## src/rtl/cnn_pkg.sv

```systemverilog
`default_nettype none
// ============================================================================
//  Module   : cnn_pkg
//  Brief    : Shared types, defaults and helpers for the CNN streaming blocks.
//  Revision : 1.0
// ============================================================================
package cnn_pkg;

    // Default image edge length in pixels (square images).
    localparam int DEFAULT_IMAGE_SIZE = 28;

    // Default pixel width. Blocks carry their own BitSize parameter and use
    // logic [BitSize-1:0] for pixels; pixel_t names the default-width form.
    localparam int DEFAULT_BIT_SIZE = 8;
    typedef logic [DEFAULT_BIT_SIZE-1:0] pixel_t;

    // Flat element index of window element (r,c) in an n-by-n window.
    function automatic int window_index(input int r, input int c, input int n);
        return r * n + c;
    endfunction

endpackage
`default_nettype wire

```

## src/rtl/conv_window_gen_if.sv

```systemverilog
`default_nettype none
// ============================================================================
//  Module   : conv_window_gen_if
//  Brief    : Pixel-in / window-out streaming bus of the window generator.
//  Revision : 1.0
// ============================================================================
interface conv_window_gen_if #(
    parameter int N       = 3,
    parameter int BitSize = 8
);
    logic                      in_valid;
    logic [BitSize-1:0]        in_data;
    logic                      out_valid;
    logic [BitSize*N*N-1:0]    out_data;
    logic                      out_last;

    // Pixel producer / window consumer side
    modport master (
        output in_valid,
        output in_data,
        input  out_valid,
        input  out_data,
        input  out_last
    );

    // Window generator side
    modport slave (
        input  in_valid,
        input  in_data,
        output out_valid,
        output out_data,
        output out_last
    );
endinterface
`default_nettype wire

```

## src/rtl/row_shift_buffer.sv

```systemverilog
`default_nettype none
// ============================================================================
//  Module   : row_shift_buffer
//  Brief    : Shift-register line buffer; d_out is d_in delayed by Depth
//             enabled shifts (one image row when Depth = image width).
//  Revision : 1.0
// ============================================================================
module row_shift_buffer
    import cnn_pkg::*;
#(
    parameter int BitSize = DEFAULT_BIT_SIZE,
    parameter int Depth   = DEFAULT_IMAGE_SIZE
) (
    input  logic               clk,
    input  logic               res_n,
    input  logic               shift_en,
    input  logic [BitSize-1:0] d_in,
    output logic [BitSize-1:0] d_out
);

    logic [BitSize-1:0] stage_q [Depth];

    // Advance the whole row by one position per accepted pixel
    always_ff @(posedge clk or negedge res_n) begin
        if (!res_n) begin
            for (int i = 0; i < Depth; i++) begin
                stage_q[i] <= '0;
            end
        end else if (shift_en) begin
            stage_q[0] <= d_in;
            for (int i = 1; i < Depth; i++) begin
                stage_q[i] <= stage_q[i-1];
            end
        end
    end

    assign d_out = stage_q[Depth-1];

endmodule
`default_nettype wire

```

## src/rtl/conv_window_gen.sv

```systemverilog
`default_nettype none
// ============================================================================
//  Module   : conv_window_gen
//  Brief    : Raster-order pixel stream to stride-1 NxN sliding windows,
//             packed for direct connection to the dot-product stage.
//  Revision : 1.0
// ============================================================================
module conv_window_gen
    import cnn_pkg::*;
#(
    parameter int N         = 3,
    parameter int BitSize   = DEFAULT_BIT_SIZE,
    parameter int ImageSize = DEFAULT_IMAGE_SIZE
) (
    input  logic             clk,
    input  logic             res_n,
    conv_window_gen_if.slave bus
);

    localparam int            CW          = (ImageSize > 1) ? $clog2(ImageSize) : 1;
    localparam logic [CW-1:0] c_last_pos  = CW'(ImageSize - 1);
    localparam logic [CW-1:0] c_win_edge  = CW'(N - 1);

    logic [CW-1:0]      col_q, col_d;
    logic [CW-1:0]      row_q, row_d;
    logic               out_valid_q, out_valid_d;
    logic               out_last_q, out_last_d;
    logic [BitSize-1:0] win_q [N][N];
    logic [BitSize-1:0] win_d [N][N];

    // taps_w[0] is the incoming pixel, taps_w[k] the pixel k rows above it
    logic [BitSize-1:0] taps_w [N];

    assign taps_w[0] = bus.in_data;

    generate
        for (genvar k = 0; k < N - 1; k++) begin : g_rowbuf
            row_shift_buffer #(
                .BitSize (BitSize),
                .Depth   (ImageSize)
            ) u_row_buf (
                .clk      (clk),
                .res_n    (res_n),
                .shift_en (bus.in_valid),
                .d_in     (taps_w[k]),
                .d_out    (taps_w[k+1])
            );
        end
    endgenerate

    // Position tracking and output flags; a window exists once the pixel is
    // at least N-1 rows and N-1 columns into the frame
    always_comb begin
        col_d       = col_q;
        row_d       = row_q;
        out_valid_d = 1'b0;
        out_last_d  = 1'b0;
        if (bus.in_valid) begin
            out_valid_d = (row_q >= c_win_edge) && (col_q >= c_win_edge);
            out_last_d  = out_valid_d && (row_q == c_last_pos) && (col_q == c_last_pos);
            if (col_q == c_last_pos) begin
                col_d = '0;
                row_d = (row_q == c_last_pos) ? '0 : row_q + 1'b1;
            end else begin
                col_d = col_q + 1'b1;
            end
        end
    end

    // Slide window left; new right column is oldest row on top, pixel at bottom
    always_comb begin
        win_d = win_q;
        if (bus.in_valid) begin
            for (int r = 0; r < N; r++) begin
                for (int c = 0; c < N - 1; c++) begin
                    win_d[r][c] = win_q[r][c+1];
                end
                win_d[r][N-1] = taps_w[N-1-r];
            end
        end
    end

    // State and output registers
    always_ff @(posedge clk or negedge res_n) begin
        if (!res_n) begin
            col_q       <= '0;
            row_q       <= '0;
            out_valid_q <= 1'b0;
            out_last_q  <= 1'b0;
            for (int r = 0; r < N; r++) begin
                for (int c = 0; c < N; c++) begin
                    win_q[r][c] <= '0;
                end
            end
        end else begin
            col_q       <= col_d;
            row_q       <= row_d;
            out_valid_q <= out_valid_d;
            out_last_q  <= out_last_d;
            win_q       <= win_d;
        end
    end

    assign bus.out_valid = out_valid_q;
    assign bus.out_last  = out_last_q;

    generate
        for (genvar r = 0; r < N; r++) begin : g_out_row
            for (genvar c = 0; c < N; c++) begin : g_out_col
                assign bus.out_data[window_index(r, c, N)*BitSize +: BitSize] = win_q[r][c];
            end
        end
    endgenerate

endmodule
`default_nettype wire

```

## src/flat_wrapper.sv

```systemverilog
// flat-port wrapper written by rule: the top's interface ports become plain ports
module conv_window_gen_flat import cnn_pkg::*;
#(
    parameter int N         = 3,
    parameter int BitSize   = DEFAULT_BIT_SIZE,
    parameter int ImageSize = DEFAULT_IMAGE_SIZE
)
  (clk, res_n, bus_in_valid, bus_in_data, bus_out_valid, bus_out_data, bus_out_last);
  conv_window_gen_if #(.N(N), .BitSize(BitSize)) bus_i ();
  input  logic clk;
  input  logic res_n;
  input wire logic [$bits(bus_i.in_valid)-1:0] bus_in_valid;
  input wire logic [$bits(bus_i.in_data)-1:0] bus_in_data;
  output wire logic [$bits(bus_i.out_valid)-1:0] bus_out_valid;
  output wire logic [$bits(bus_i.out_data)-1:0] bus_out_data;
  output wire logic [$bits(bus_i.out_last)-1:0] bus_out_last;
  assign bus_i.in_valid = bus_in_valid;
  assign bus_i.in_data = bus_in_data;
  assign bus_out_valid = bus_i.out_valid;
  assign bus_out_data = bus_i.out_data;
  assign bus_out_last = bus_i.out_last;
  conv_window_gen #(.N(N), .BitSize(BitSize), .ImageSize(ImageSize)) u_core (.clk(clk), .res_n(res_n), .bus(bus_i));
endmodule
```

## config.mk

```make
export PLATFORM = ihp-sg13g2
export DESIGN_NAME = conv_window_gen_flat
export DESIGN_NICKNAME = d
export VERILOG_FILES = /design/src/rtl/cnn_pkg.sv /design/src/rtl/conv_window_gen_if.sv /design/src/rtl/row_shift_buffer.sv /design/src/rtl/conv_window_gen.sv /design/src/flat_wrapper.sv
export SDC_FILE = /design/constraint.sdc
export NUM_CORES = 1
export LEC_CHECK = 0
export ABC_CLOCK_PERIOD_IN_PS = 1200
export BUFFER_PORTS_ARGS = -buffer_cell sg13g2_buf_2
export CORE_MARGIN = 25
export CORE_UTILIZATION = 46
export DETAILED_ROUTE_END_ITERATION = 8
export GPL_TIMING_DRIVEN = 0
export MAX_ROUTING_LAYER = Metal4
export PLACE_DENSITY = 0.66
export SYNTH_ARGS = -nofsm -noshare
export SYNTH_HDL_FRONTEND = slang
export SYNTH_SLANG_ARGS = --single-unit
export TNS_END_PERCENT = 50
```

## constraint.sdc

```tcl
create_clock -name clk -period 1.2 [get_ports clk]
set_input_delay 0.06 -clock clk [delete_from_list [all_inputs] [get_ports clk]]
set_output_delay 0.06 -clock clk [all_outputs]
set_load 0.02 [all_outputs]
```

-- Word level (Yosys, flattened, before mapping)
Cells that the tools add are included.
- $add $sub $neg: 2
- order comparisons: 2
- equal/unequal tests: 2
- multiplexer cells: 4
- reduce and logical (&&, ||, !) cells: 4
- operators with widths (kind ; number):
    adder 5 x 1 -> 5 bit (second input constant) ; 2
    == test 5 bit (second input constant) ; 2
    greater-or-equal comparator 5 x 2 -> 1 bit (second input constant) ; 2
    two-way mux 5 bit ; 2
    logical AND 1 bit ; 3
    two-way mux 1 bit ; 2
    AND reduction 2 bit ; 1
- bits in registers: 484
- output and inout port bits: 74
- logic and storage cells: 77

-- Depth between registers and ports, before layout
Gate-level depths: netlist (run 1).
- word-level depth: 5
- depth in mapped cells: 4
- gate-level depth less buffers: 3

-- Hierarchy
A second synthesis (run 1) with hierarchy kept.
- cell total of the unflattened synthesis: 1170
- area, all modules: 38135.1 um^2
- by module, submodules not included (module ; instances ; cells each ; area an instance (um^2)):
    row_shift_buffer ; 2 ; 481 ; 16099.2
    conv_window_gen ; 1 ; 208 ; 5936.7

-- Worst setup path after synthesis (run 1)
Ideal clock, no wire load.
- kind: reg-to-reg
- start: register u_core.col_q[0]
- end: register u_core.row_q[2]
- arrival time: 0.748 ns
- required time: 1.078 ns
- path slack: 0.330 ns
- stages on the path, launching flop included: 5
- path buffers: 1
- clock period less this slack: 0.870 ns
- cells stage by stage: dfrbpq_1 buf_8 nand4_1 nor3_1 mux2_1
- cells in the longest elaborated chain, start to end: 2
- ends and longest elaborated chain (element ; RTL line ; RTL):
    start: declaration ; conv_window_gen.sv:24 ; logic [CW-1:0] col_q, col_d;
    start signal: assignment ; conv_window_gen.sv:96 ; col_q <= col_d;
    == test 5 bit ; conv_window_gen.sv:61 ; if (col_q == c_last_pos) begin
    AND reduction 2 bit (no line) ; - ;
    end signal: assignment ; conv_window_gen.sv:97 ; row_q <= row_d;
    end: declaration ; conv_window_gen.sv:25 ; logic [CW-1:0] row_q, row_d;
No other way between the ends.
A chain may end at the register's enable or synchronous reset.

==> results.md, run 1 <==
Place:
- Input and output buffers added on the ports amount to 84.
- The worst slack at placement is -0.526 ns.
- The total placed instance area is 35400 um^2.
- The half-perimeter wire length after detailed placement is 32.2 mm.
- The number of placed instances, taps included is 1324.
- The congestion estimate from routability-driven global placement came to 0.606.

Setup path:
- The signal on the critical path passes through buf_2, buf_1, buf_1, buf_1, buf_1, buf_1.
- The cell occurring most often along the worst timing path is sg13g2_buf_1.
- The type of the worst setup path is primary input to asynchronous set/reset pin.
- Among cell families on the critical path, the largest total delay comes from buffers and inverters.
- Among all stages on the critical path, the largest delay is contributed by sg13g2_buf_1.
- The highest net fanout along the worst path is 8.
- The largest single stage delay on the critical path is 0.26 ns.
- The launching element type of the critical path is a primary input.
- STA puts the critical path data required time at 1.41 ns.
- The kind of end point of the critical path is an asynchronous set/reset pin.
- The worst register-to-register path begins at u_core.col_q[0]$_DFFE_PN0P_.
- The critical path buffer and inverter count is 6.
- For the worst setup path, the data arrival time is 1.28 ns.
- In this run the worst setup path begins at res_n.

Synthesis:
- The count of different cell masters after synthesis is 24.
- A synthesized cell averages 30.5 um^2.
- The number of warnings printed during yosys synthesis is 1.
- The most common cell in the netlist is sg13g2_dfrbpq_1.
- The register bit count reported by yosys is 484.
- After synthesis, the cell types taking the most area are sg13g2_dfrbpq_1, sg13g2_mux2_1, sg13g2_buf_2.
- The most used flip-flop cell after synthesis is sg13g2_dfrbpq_1.
- Of all cell types, the one taking the most synthesized area is sg13g2_dfrbpq_1.
- In the synthesized netlist, the number of instances is 1105.
- The post-synthesis instance area is 33700 um^2.
- The top cell type's share of synthesized area is 70.4%.
- The commonest cells after synthesis are sg13g2_dfrbpq_1, sg13g2_mux2_1, sg13g2_buf_1, sg13g2_buf_2, sg13g2_buf_4.
- When the netlist entered floorplanning its net count stood at 1116.
- The proportion of synthesized chip area in sequential cells is 70.4%.

Global route:
- Global routing consumed, over all layers together, 8.15% of the routing resources.
- The remaining global-route overflow is 0.
- Entering global routing, the biggest net connects 17 pins.
- The via count of the first global-routing pass is 10761.
- The first global-routing pass estimated 73.2 mm of wire.
- The number of antenna violations at the first check in global routing was 0.

Timing:
- The max-fanout violation count is 1.
- Setup repair after global routing left no endpoint under its margin.
- The worst-case setup margin in the final layout is 0.129 ns.
- The total of endpoints with negative setup slack in the final report is 0.
- The worst clock skew is 0.00646 ns.
- The worst hold slack is 0.0780 ns.
- The transition time at the pin with the least slew margin is 0.293 ns.
- The maximum frequency from static timing analysis is 934 MHz.
- The normalized max-slew margin is 88.3%.
- The number of pins with negative max-slew slack in the final report is 0.
- The final hold violation count was 0.
- The final critical path takes up 89.2% of the cycle.
- After layout, the minimum clock period comes to 1.07 ns.

Clocking:
- TritonCTS built the clock tree.
- The post-CTS setup-driven buffer insertion count is 0.
- CTS built an H-tree with a depth of 4.
- The library cell used as clock root buffer is sg13g2_buf_8.
- The TritonCTS buffer count is 78.
- For the worst-skew pair, the clock arrives at the later sink with an insertion delay of 0.40 ns.
- The number of clock sinks is 484.
- The maximum number of buffers from clock root to sink is 3.
- The clock transition at the registers of the reported paths is 0.02 ns.

Final layout:
- Of the cells placed in the final design, the portion with a size suffix greater than 1 is 16.7%.
- The final layout contains 1425 nets.
- The post-route non-filler standard cell count is 1416.
- The finished cells cover 39300 um^2.
- 0 antenna diodes ended up in the layout.
- From synthesis to final layout, the design area changed by 16.6%.

Routing:
- The first detailed-routing pass took 4 iterations.
- The average via count per standard cell is 6.52.
- The detailed-routed wire length on Metal3 is 19.9 mm.
- Once detail routing completed, the nets flagged for antenna violations numbered 0.
- After detailed routing, the wire length on Metal2 is 25.8 mm.
- The average wire length per cell after detail routing is 32.3 um.
- The overall via count from detail_route is 9237.
- The first-iteration detailed-routing DRC count is 348.
- Summed over all nets, wire length on Metal4 after detailed routing comes to 82 um.
- The number of design rule violations left after detail routing is 0.
- The sum of routed wire length over all layers is 45.8 mm.

Die:
- After floorplanning, the core was divided into 71 placement rows.
- For this configuration, the core starts out at a cell density of 46.5%.
- 85 I/O pins were placed.
- The floorplan step set the die height to 321 um.
- The die covers 103000 um^2.
- Across the placement rows, the number of tap cells is 0.
- The die is 321 um wide.
- The core region is 72400 um^2.

Min path:
- The critical hold path startpoint is bus_in_valid.
- The worst hold path belongs to the class primary input to flop.

Power:
- The peak supply drop is 12.7 mV.
- In this run the power density over the cells is 1160 nW/um^2.
- The leakage power is 2410 nW.
- The design draws 45.6 mW.

Flow run:
- Across the run, the number of max-cap violations was 0.

Outcome:
- The checks that failed: fanout limit.
- The flow ran to the end, but the final reports show violations.
==> per-layer routing <==
layer	vias up	share of wire [%]	global-route usage, %
Metal3	29	44	9.39
Metal2	4311	56	14.7
Metal1	4897	-	-
Metal4	0	0.18	0
Metal5	-	0	-
==> final timing paths <==
kind                                                                         end  slack, ns  depth (start not counted)
min                                               u_core.bus.out_valid$_DFF_PN0_       0.08                          5
max reg2reg                                          u_core.row_q[2]$_DFFE_PN0P_       0.24                          4
max                        u_core.g_rowbuf[1].u_row_buf.stage_q[185]$_DFFE_PN0P_       0.13                          6
min in group asynchronous  u_core.g_rowbuf[1].u_row_buf.stage_q[198]$_DFFE_PN0P_       0.23                          3
min reg2reg                                          u_core.row_q[0]$_DFFE_PN0P_       0.28                          1
max in group clk                              u_core.bus.out_data[9]$_DFFE_PN0P_       0.18                          8
==> where the power goes <==
part	switching [mW]	internal, mW
clock network	4.68	9.75
logic	1.29	2.30
registers	1.13	26.5
total	7.10	38.5
==> sequential cells by signal (all words and copies together) (netlist names) <==
register and cells:
u_core.bus.out_valid 1, u_core.bus.out_data 72, u_core.row_q 5, u_core.g_rowbuf.u_row_buf.stage_q 384, u_core.g_rowbuf.u_row_buf.d_out 16, u_core.bus.out_last 1, u_core.col_q 5
==> kinds of logic (layout without fill, tap and decap cells) <==
| kind of cell | Yosys count | after routing | synth area share, % |
|---|---|---|---|
| AOI/OAI and AO/OA | 7 | 7 | 0.205 |
| and+or+nand+nor | 28 | 28 | 0.797 |
| xor gates and xnor gates | 4 | 4 | 0.172 |
| buffers and inverters | 108 | 419 | 2.91 |
| muxes | 474 | 474 | 25.5 |
| DFF | 484 | 484 | 70.4 |
==> worst min-delay path, stage by stage <==
cell             delay, ns
sg13g2_buf_2          0.06
sg13g2_buf_4          0.07
sg13g2_buf_2          0.14
sg13g2_inv_1          0.06
sg13g2_a221oi_1       0.05
==> stage by stage <==
stage / TNS [ns] / utilization, %
after floorplan: 0 / -
final: 0 / 54.3
after CTS: 0 / 54.2
after global placement: -2285.62 / 47.6
after global routing: 0 / 54.3
after detailed placement: -141.28 / 48.9
==> area by class of cell <==
type | count | area (um^2)
Timing Repair Buffer | 229 | 1930
Clock inverter | 1 | 10.9
Multi-Input combinational cell | 513 | 9000
Fill cell | 3479 | 33100
Buffer | 105 | 965
Sequential cell | 484 | 23700
Clock buffer | 81 | 3650
Inverter | 3 | 16.3
==> cell usage in the layout, fill, tap and decap left out, types with 3 or more instances in the layout <==
cell type	netlist	layout
sg13g2_buf_8	2	3
sg13g2_dfrbpq_1	484	484
sg13g2_nor2_1	5	5
sg13g2_buf_1	48	170
sg13g2_buf_2	42	139
sg13g2_a21oi_1	3	3
sg13g2_buf_4	13	13
sg13g2_buf_16	0	80
sg13g2_mux2_1	474	474
sg13g2_nand4_1	4	4
sg13g2_inv_1	3	3
sg13g2_dlygate4sd3_1	0	10
sg13g2_o21ai_1	3	3
sg13g2_nand2b_1	4	4
sg13g2_nand2_1	5	5
==> timing repair <==
item	CTS	global route
endpoints found under the hold margin	13	0
hold buffers	10	0
resized for setup	4	9
endpoints found under the setup margin	20	112
Power figures use the tool's default switching activity.
==> run 2, diff against run 1 <==
--- a/config.mk
+++ b/config.mk
@@ -5,6 +5,7 @@
 export SDC_FILE = /design/constraint.sdc
 export NUM_CORES = 1
 export LEC_CHECK = 0
+export ABC_AREA = 1
 export ABC_CLOCK_PERIOD_IN_PS = 1200
 export BUFFER_PORTS_ARGS = -buffer_cell sg13g2_buf_2
 export CORE_MARGIN = 25
==> results.md, run 2 <==
Setup path:
- The critical path buffer and inverter count is 6.
- The type of the worst setup path is primary input to flop.
- STA puts the critical path data required time at 1.48 ns.
- The data arrival at the endpoint of the critical path is 1.40 ns.
- The kind of end point of the critical path is a flop.
- The delay of the slowest cell on the worst path is 0.31 ns.
- The termination of the worst setup path is u_core.bus.out_data[11]$_DFFE_PN0P_.
- The launching element type of the critical path is a primary input.
- The critical path goes through buf_8, buf_2, buf_8, buf_1, buf_4, buf_1, mux2_1.
- The launch point of the worst path is bus_in_valid.
- The worst register-to-register path ends at u_core.row_q[1]$_DFFE_PN0P_.
- The register-to-register setup slack is 0.32 ns.
- The critical path crosses 7 cells after its start point.
- The master of the slowest instance on the critical path is sg13g2_buf_1.
- The number of cells on the worst reg-to-reg path is 4.
- In this run the critical register-to-register path is launched from u_core.col_q[0]$_DFFE_PN0P_.
- Along the worst path, the maximum fanout reaches 8.
- The critical path's top delay family is buffers and inverters.

Final layout:
- In the final design database the tool counted 1541 nets.
- The sequential standard cell area is 23700 um^2.
- The register with the most flip-flops is u_core.g_rowbuf.u_row_buf.stage_q.
- The count of antenna diodes in the layout is 0.
- The area growth from synthesis to layout is 16.4%.
- The multi-input gate area in the final layout is 8880 um^2.
- The filler cell count in the final layout is 3497.
- The post-route non-filler standard cell count is 1532.
- The share of the core filled with cells is 54.5%.
- The most common library cell in the layout ignoring fill and taps is sg13g2_dfrbpq_1.
- Cells with a size suffix above 1 make up 15.5% of the layout.
- In the layout the commonest cells are sg13g2_dfrbpq_1, sg13g2_mux2_1, sg13g2_buf_1, sg13g2_buf_2, sg13g2_buf_16.
- The number of flip-flops in the largest register is 384.
- The post-layout instance area is 39800 um^2.

Power:
- The peak supply drop is 16.1 mV.
- The power density relative to cell area is 1330 nW/um^2.
- The leakage power is 2440 nW.
- Total power for the finished layout comes to 53.1 mW.

Clocking:
- No sink is reached through more buffers than the 3 on the longest clock path.
- The library cell used as clock root buffer is sg13g2_buf_8.
- At the later pin of the worst-skew pair, clock insertion delay measures 0.40 ns.
- The H-tree was split into 4 levels.
- TritonCTS created 78 clock buffers.
- TritonCTS built the clock tree.
- The tree built by TritonCTS fans out to 484 sinks.
- The clock transition at the registers of the reported paths is 0.02 ns.

Routing:
- The count of TritonRoute iterations in the first routing pass is 4.
- The average via count per standard cell is 6.52.
- The final antenna-violating net count is 0.
- The average wire length per cell after detail routing is 33.5 um.
- Detailed routing inserted a total of 9981 vias.
- Summed over all nets, wire length on Metal4 after detailed routing comes to 450 um.
- The first-iteration detailed-routing DRC count is 393.
- Summed over all nets, wire length on Metal3 after detailed routing comes to 21.9 mm.
- The detailed-routing wirelength on Metal2 is 29.0 mm.
- The final layout contains routed wiring with a total length of 51.3 mm.
- The number of design rule violations left after detail routing is 0.

Timing:
- The final worst-path cycle share is 93.8%.
- The routed design could run at a clock period as short as 1.13 ns.
- Across all setup checks in the final design, the least slack found is 0.0745 ns.
- The clock arrives with 0.00490 ns of skew.
- The number of pins with negative max-slew slack in the final report was 0.
- The normalized max-slew margin is 85.9%.
- The final hold violation count is 0.
- The worst hold slack is 0.113 ns.
- Setup violations remaining at the end of the flow were counted as 0.
- Based on the critical path, the design can be clocked at up to 889 MHz.
- The total negative slack for setup checks is 0 ns.
- The transition time at the pin with the least slew margin is 0.354 ns.
- The max-fanout violation count is 1.

Die:
- The number of core rows is 71.
- The floorplan step defined a die boundary enclosing 104000 um^2.
- During I/O placement, the number of pins put on the boundary was 85.
- The flow inserted 0 tap cells.
- The width of the chip is 323 um.
- In this run the standard cell core region covers 73000 um^2.
- The initial utilization of the core area, before any placement, comes to 46.8%.
- The die height is 323 um.

Global route:
- The first global-routing pass estimated 80.8 mm of wire.
- The global-route usage over all layers is 9.07%.
- The number of antenna violations at the first check in global routing is 0.
- Summed over all layers, the global routing overflow is 0.
- The via count of the first global-routing pass came to 11435.
- Entering global routing, the biggest net connects 17 pins.

Synthesis:
- The total nets after synthesis is 1229.
- By area the synthesized netlist is led by sg13g2_dfrbpq_1, sg13g2_mux2_1, sg13g2_buf_8.
- The post-synthesis instance area is 34200 um^2.
- The count of mapped cells out of synthesis is 1218.
- The synthesized area per cell is 28.1 um^2.
- Summed over its instances, the top area cell type makes up 69.3% of the synthesized netlist area.
- In the post-synthesis netlist, the cell with the most instances is sg13g2_dfrbpq_1.
- The count of different cell masters after synthesis is 21.
- The proportion of synthesized chip area in sequential cells is 69.3%.
- The number of warnings printed during yosys synthesis is 1.
- The most used flip-flop cell after synthesis is sg13g2_dfrbpq_1.
- Sorting the synthesized cells by how often they occur yields sg13g2_dfrbpq_1, sg13g2_mux2_1, sg13g2_buf_1, sg13g2_nand2_1, sg13g2_inv_1.
- sg13g2_dfrbpq_1 takes more of the synthesized area than any other cell.
- Counting flops and latches in the post-synthesis netlist gives 484.

Place:
- In this run the tool buffered the top-level ports with 83 buffer cells.
- The number of placed instances, taps included is 1440.
- The half-perimeter wire length after detailed placement is 37.5 mm.
- The final estimated routing congestion in global placement is 0.596.
- The worst slack at placement is -0.641 ns.
- After detailed placement, the total cell area comes to 36000 um^2.

Min path:
- The worst hold path class is primary input to flop.

Flow run:
- The number of violations of the max-capacitance limit is 0.

Outcome:
- The flow ran to the end, but the final reports show violations.
- The checks that failed: fanout limit.
-- run 2: cell types whose count changed after synthesis, moves of 23 or more --
cell,change
sg13g2_a21oi_1,+34
sg13g2_nand2_1,+39
sg13g2_nor2_1,+33
sg13g2_o21ai_1,+30
sg13g2_buf_8,+23
sg13g2_mux2_1,-66
sg13g2_buf_2,-28
sg13g2_inv_1,+40
-- run 2: area by class of cell --
class	instances	area share, %
clock buffer	81	9.18
clock inverter	1	0.0274
multi-input combinational	582	22.3
sequential	484	59.6
timing repair buffer	232	4.86
buffer	108	3.44
inverter	44	0.606
-- run 2: routing by layer --
layer   share of wire (%)  global-route usage, %
Metal2                 56                   16.7
Metal3                 43                   10.2
Metal4               0.88                 0.0246
Metal5                  0                      -
-- run 2: repair_timing --
action | 4_1_cts | 5_1_grt
setup endpoints to repair | 171 | 16
gates resized for setup | 2 | 2
setup buffers | 0 | 0
hold endpoints to repair | 9 | 0
hold buffers | 10 | 0
-- run 2: power by group --
part,switching (mW),internal [mW]
Sequential,2.29,30.5
Combinational,2.19,3.65
Clock,4.69,9.75
Total,9.16,43.9
-- run 2: how the worst min path moves through the flow --
stage                         from                             endpoint  slack [ns]  cells past startpoint
CTS                   bus_in_valid          u_core.col_q[1]$_DFFE_PN0P_        0.10                      4
detailed placement  bus_in_data[7]  u_core.bus.out_data[71]$_DFFE_PN0P_        0.25                      2
floorplan                    res_n   u_core.bus.out_data[0]$_DFFE_PN0P_        0.16                      0
finish                bus_in_valid          u_core.col_q[1]$_DFFE_PN0P_        0.11                      4
global route          bus_in_valid          u_core.col_q[1]$_DFFE_PN0P_        0.10                      4
global placement    bus_in_data[5]  u_core.bus.out_data[69]$_DFFE_PN0P_        0.25                      2
-- run 2: cells by family (layout without fill, tap and decap cells) --
group,Yosys count,after routing,synth area share (%)
muxes,408,408,21.6
buffers and inverters,152,466,4.71
and+or+nand+nor,100,100,2.30
DFF,484,484,69.3
AOI/OAI and AO/OA,70,70,1.86
xor gates and xnor gates,4,4,0.170
-- run 2: worst register-to-register path, stage by stage, from the launching register on --
cell and delay, ns:
sg13g2_dfrbpq_1 0.24, sg13g2_nand3_1 0.17, sg13g2_nor3_2 0.17, sg13g2_nand2_1 0.10, sg13g2_a21oi_1 0.08
==> run 3, diff against run 2 <==
--- a/config.mk
+++ b/config.mk
@@ -14,6 +14,7 @@
 export GPL_TIMING_DRIVEN = 0
 export MAX_ROUTING_LAYER = Metal4
 export PLACE_DENSITY = 0.66
+export RECOVER_POWER = 25
 export SYNTH_ARGS = -nofsm -noshare
 export SYNTH_HDL_FRONTEND = slang
 export SYNTH_SLANG_ARGS = --single-unit
==> results.md, run 3 (synthesis gave the netlist of run 2 again) <==
Clocking:
- After clock tree synthesis, the clock-pin slew on the worst setup and hold paths is 0.02 ns.
- In this run the deepest clock path goes through 3 buffers.
- The library cell used as clock root buffer is sg13g2_buf_8.
- The number of clock sinks is 484.
- The number of clock buffers added by TritonCTS is 78.
- Clock latency on the worst-skew pair, taken at its later pin, is 0.40 ns.
- The H-tree was split into 4 levels.
- The CTS tree is built.

Timing:
- The total negative slack for setup checks is 0 ns.
- The final hold violation count is 0.
- The worst clock skew is 0.00479 ns.
- The final worst-path cycle share is 90.9%.
- For the pin with the worst max-slew slack, the measured transition is 0.353 ns.
- Setup repair after global routing left no endpoint under its margin.
- The normalized max-slew margin is 85.9%.
- Static timing analysis puts the maximum clock frequency at 917 MHz.
- The minimum clock period after layout is 1.09 ns.
- The number of pins with negative max-slew slack in the final report is 0.
- The worst-case setup margin in the final layout is 0.110 ns.
- The total of endpoints with negative setup slack in the final report is 0.
- The max-fanout violation count is 1.
- Hold timing on the final database bottoms out at a slack of 0.141 ns.

Final layout:
- Leaving out fill and tap cells, the most frequent cells in the layout are sg13g2_dfrbpq_1, sg13g2_mux2_1, sg13g2_buf_1, sg13g2_buf_2, sg13g2_buf_16.
- The most common library cell in the layout ignoring fill and taps is sg13g2_dfrbpq_1.
- The post-route netlist has 14.2% of its cells at a drive strength greater than 1.
- The repair_antennas step left the layout with diodes totalling 0.
- The count of nets after finishing is 1541.
- The register with the most flip-flops in the layout has 384 of them.
- The synthesis-to-finish area growth is 15.7%.
- Once layout is complete, the utilization of the core stands at 54.2%.
- For this run, the number of standard cells in the final layout without fillers is 1532.
- The post-layout instance area is 39600 um^2.
- Ranked by flip-flop count, first place goes to u_core.g_rowbuf.u_row_buf.stage_q.

Routing:
- The final antenna-violating net count is 0.
- The first-iteration detailed-routing DRC count is 393.
- The first TritonRoute pass finished after 4 iterations.
- For this run, design rule violations remaining after detail routing come to 0.
- After detailed routing, the Metal3 layer carries 22.0 mm of wire.
- The routed layout has 9977 vias.
- The average wire length per cell after detail routing is 33.6 um.
- Summed over all nets, wire length on Metal4 after detailed routing comes to 591 um.
- The detailed-routing wirelength on Metal2 is 28.8 mm.
- Dividing the detail-routed via count by the number of cells gives 6.51.
- Summed over all layers, the routed wires come to 51.4 mm.

Min path:
- The worst hold path class is primary input to flop.
- The worst hold path stage count is 4.

Outcome:
- The final reports fail on fanout limit.
- The flow ran to the end, but the final reports show violations.

Place:
- After detailed placement, the design holds a cell count of 1440.
- The congestion estimate from routability-driven global placement came to 0.596.
- Before CTS, the worst setup slack after placement is -0.641 ns.
- The half-perimeter wire length after detailed placement is 37.5 mm.
- Port buffering added 83 buffers.
- After detailed placement, the total cell area comes to 36000 um^2.

Die:
- The design received a total of 0 well taps at floorplan.
- The I/O pin count is 85.
- The die is 323 um wide.
- The floorplan has 71 rows.
- The die height is 323 um.
- The floorplan step defined a core boundary enclosing 73000 um^2.
- The floorplan die area is 104000 um^2.
- The initial core utilization is 46.8%.

Global route:
- The remaining global-route overflow is 0.
- The number of antenna violations at the first check in global routing is 0.
- The largest net degree at the start of global routing is 17.
- The first global-routing pass estimated 80.8 mm of wire.
- The via count of the first global-routing pass was 11435.
- The global-route usage over all layers is 9.07%.

Setup path:
- In this run the worst path has a maximum fanout of 8.
- The number of cells on the worst reg-to-reg path is 4.
- The launching element type of the critical path is a primary input.
- The worst setup path is of the primary input to flop kind.
- The data required time at the worst endpoint is 1.48 ns.
- The kind of end point of the critical path is a flop.
- The data arrival at the endpoint of the critical path is 1.37 ns.

Power:
- In this run the power density over the cells is 1340 nW/um^2.
- The peak supply drop is 16.8 mV.
- The design draws 53.0 mW.
- The analysis attributes to cell leakage a power of 2450 nW.

Flow run:
- The tool flagged a number of max-cap violations equal to 0.
-- run 3: per-layer routing --
metal / GRT usage, % / up-vias / share of wire [%]
Metal1: - / 5193 / -
Metal2: 16.7 / 4717 / 56
Metal3: 10.2 / 67 / 43
Metal4: 0.0246 / 0 / 1.1
Metal5: - / - / 0
-- run 3: final timing paths --
kind,startpoint,to,slack [ns]
worst max-delay path,bus_in_valid,u_core.g_rowbuf[1].u_row_buf.stage_q[41]$_DFFE_PN0P_,0.11
worst min-delay path,bus_in_valid,u_core.col_q[1]$_DFFE_PN0P_,0.14
worst max register to register,u_core.col_q[1]$_DFFE_PN0P_,u_core.row_q[1]$_DFFE_PN0P_,0.33
worst min register to register,u_core.g_rowbuf[0].u_row_buf.stage_q[10]$_DFFE_PN0P_,u_core.g_rowbuf[0].u_row_buf.d_out[2]$_DFFE_PN0P_,0.29
max in group asynchronous,res_n,u_core.g_rowbuf[1].u_row_buf.stage_q[183]$_DFFE_PN0P_,0.12
min in group asynchronous,res_n,u_core.g_rowbuf[0].u_row_buf.stage_q[171]$_DFFE_PN0P_,0.21
-- run 3: final cells by class --
type                       instances  area [um^2]
inverter                          44          241
clock inverter                     1         10.9
multi-input combinational        582         8880
fill                            3520        33500
sequential                       484        23700
buffer                           108         1150
clock buffer                      81         3650
timing repair buffer             232         1930
-- run 3: critical path, stage by stage --
cell	delay [ns]
sg13g2_buf_8	0.06
sg13g2_buf_2	0.19
sg13g2_buf_1	0.15
sg13g2_buf_1	0.20
sg13g2_dlygate4sd2_1	0.28
sg13g2_buf_1	0.22
sg13g2_mux2_1	0.21
-- run 3: what timing repair did --
item,4_1_cts,5_1_grt
hold endpoints to repair,9,0
endpoints found under the setup margin,171,16
setup buffers,0,0
hold buffers,10,0
gates resized for setup,2,2
-- run 3: report_power, final --
part,internal [mW],switching [mW]
clock,9.75,4.69
combinational,3.62,2.19
sequential,30.5,2.28
total,43.9,9.15
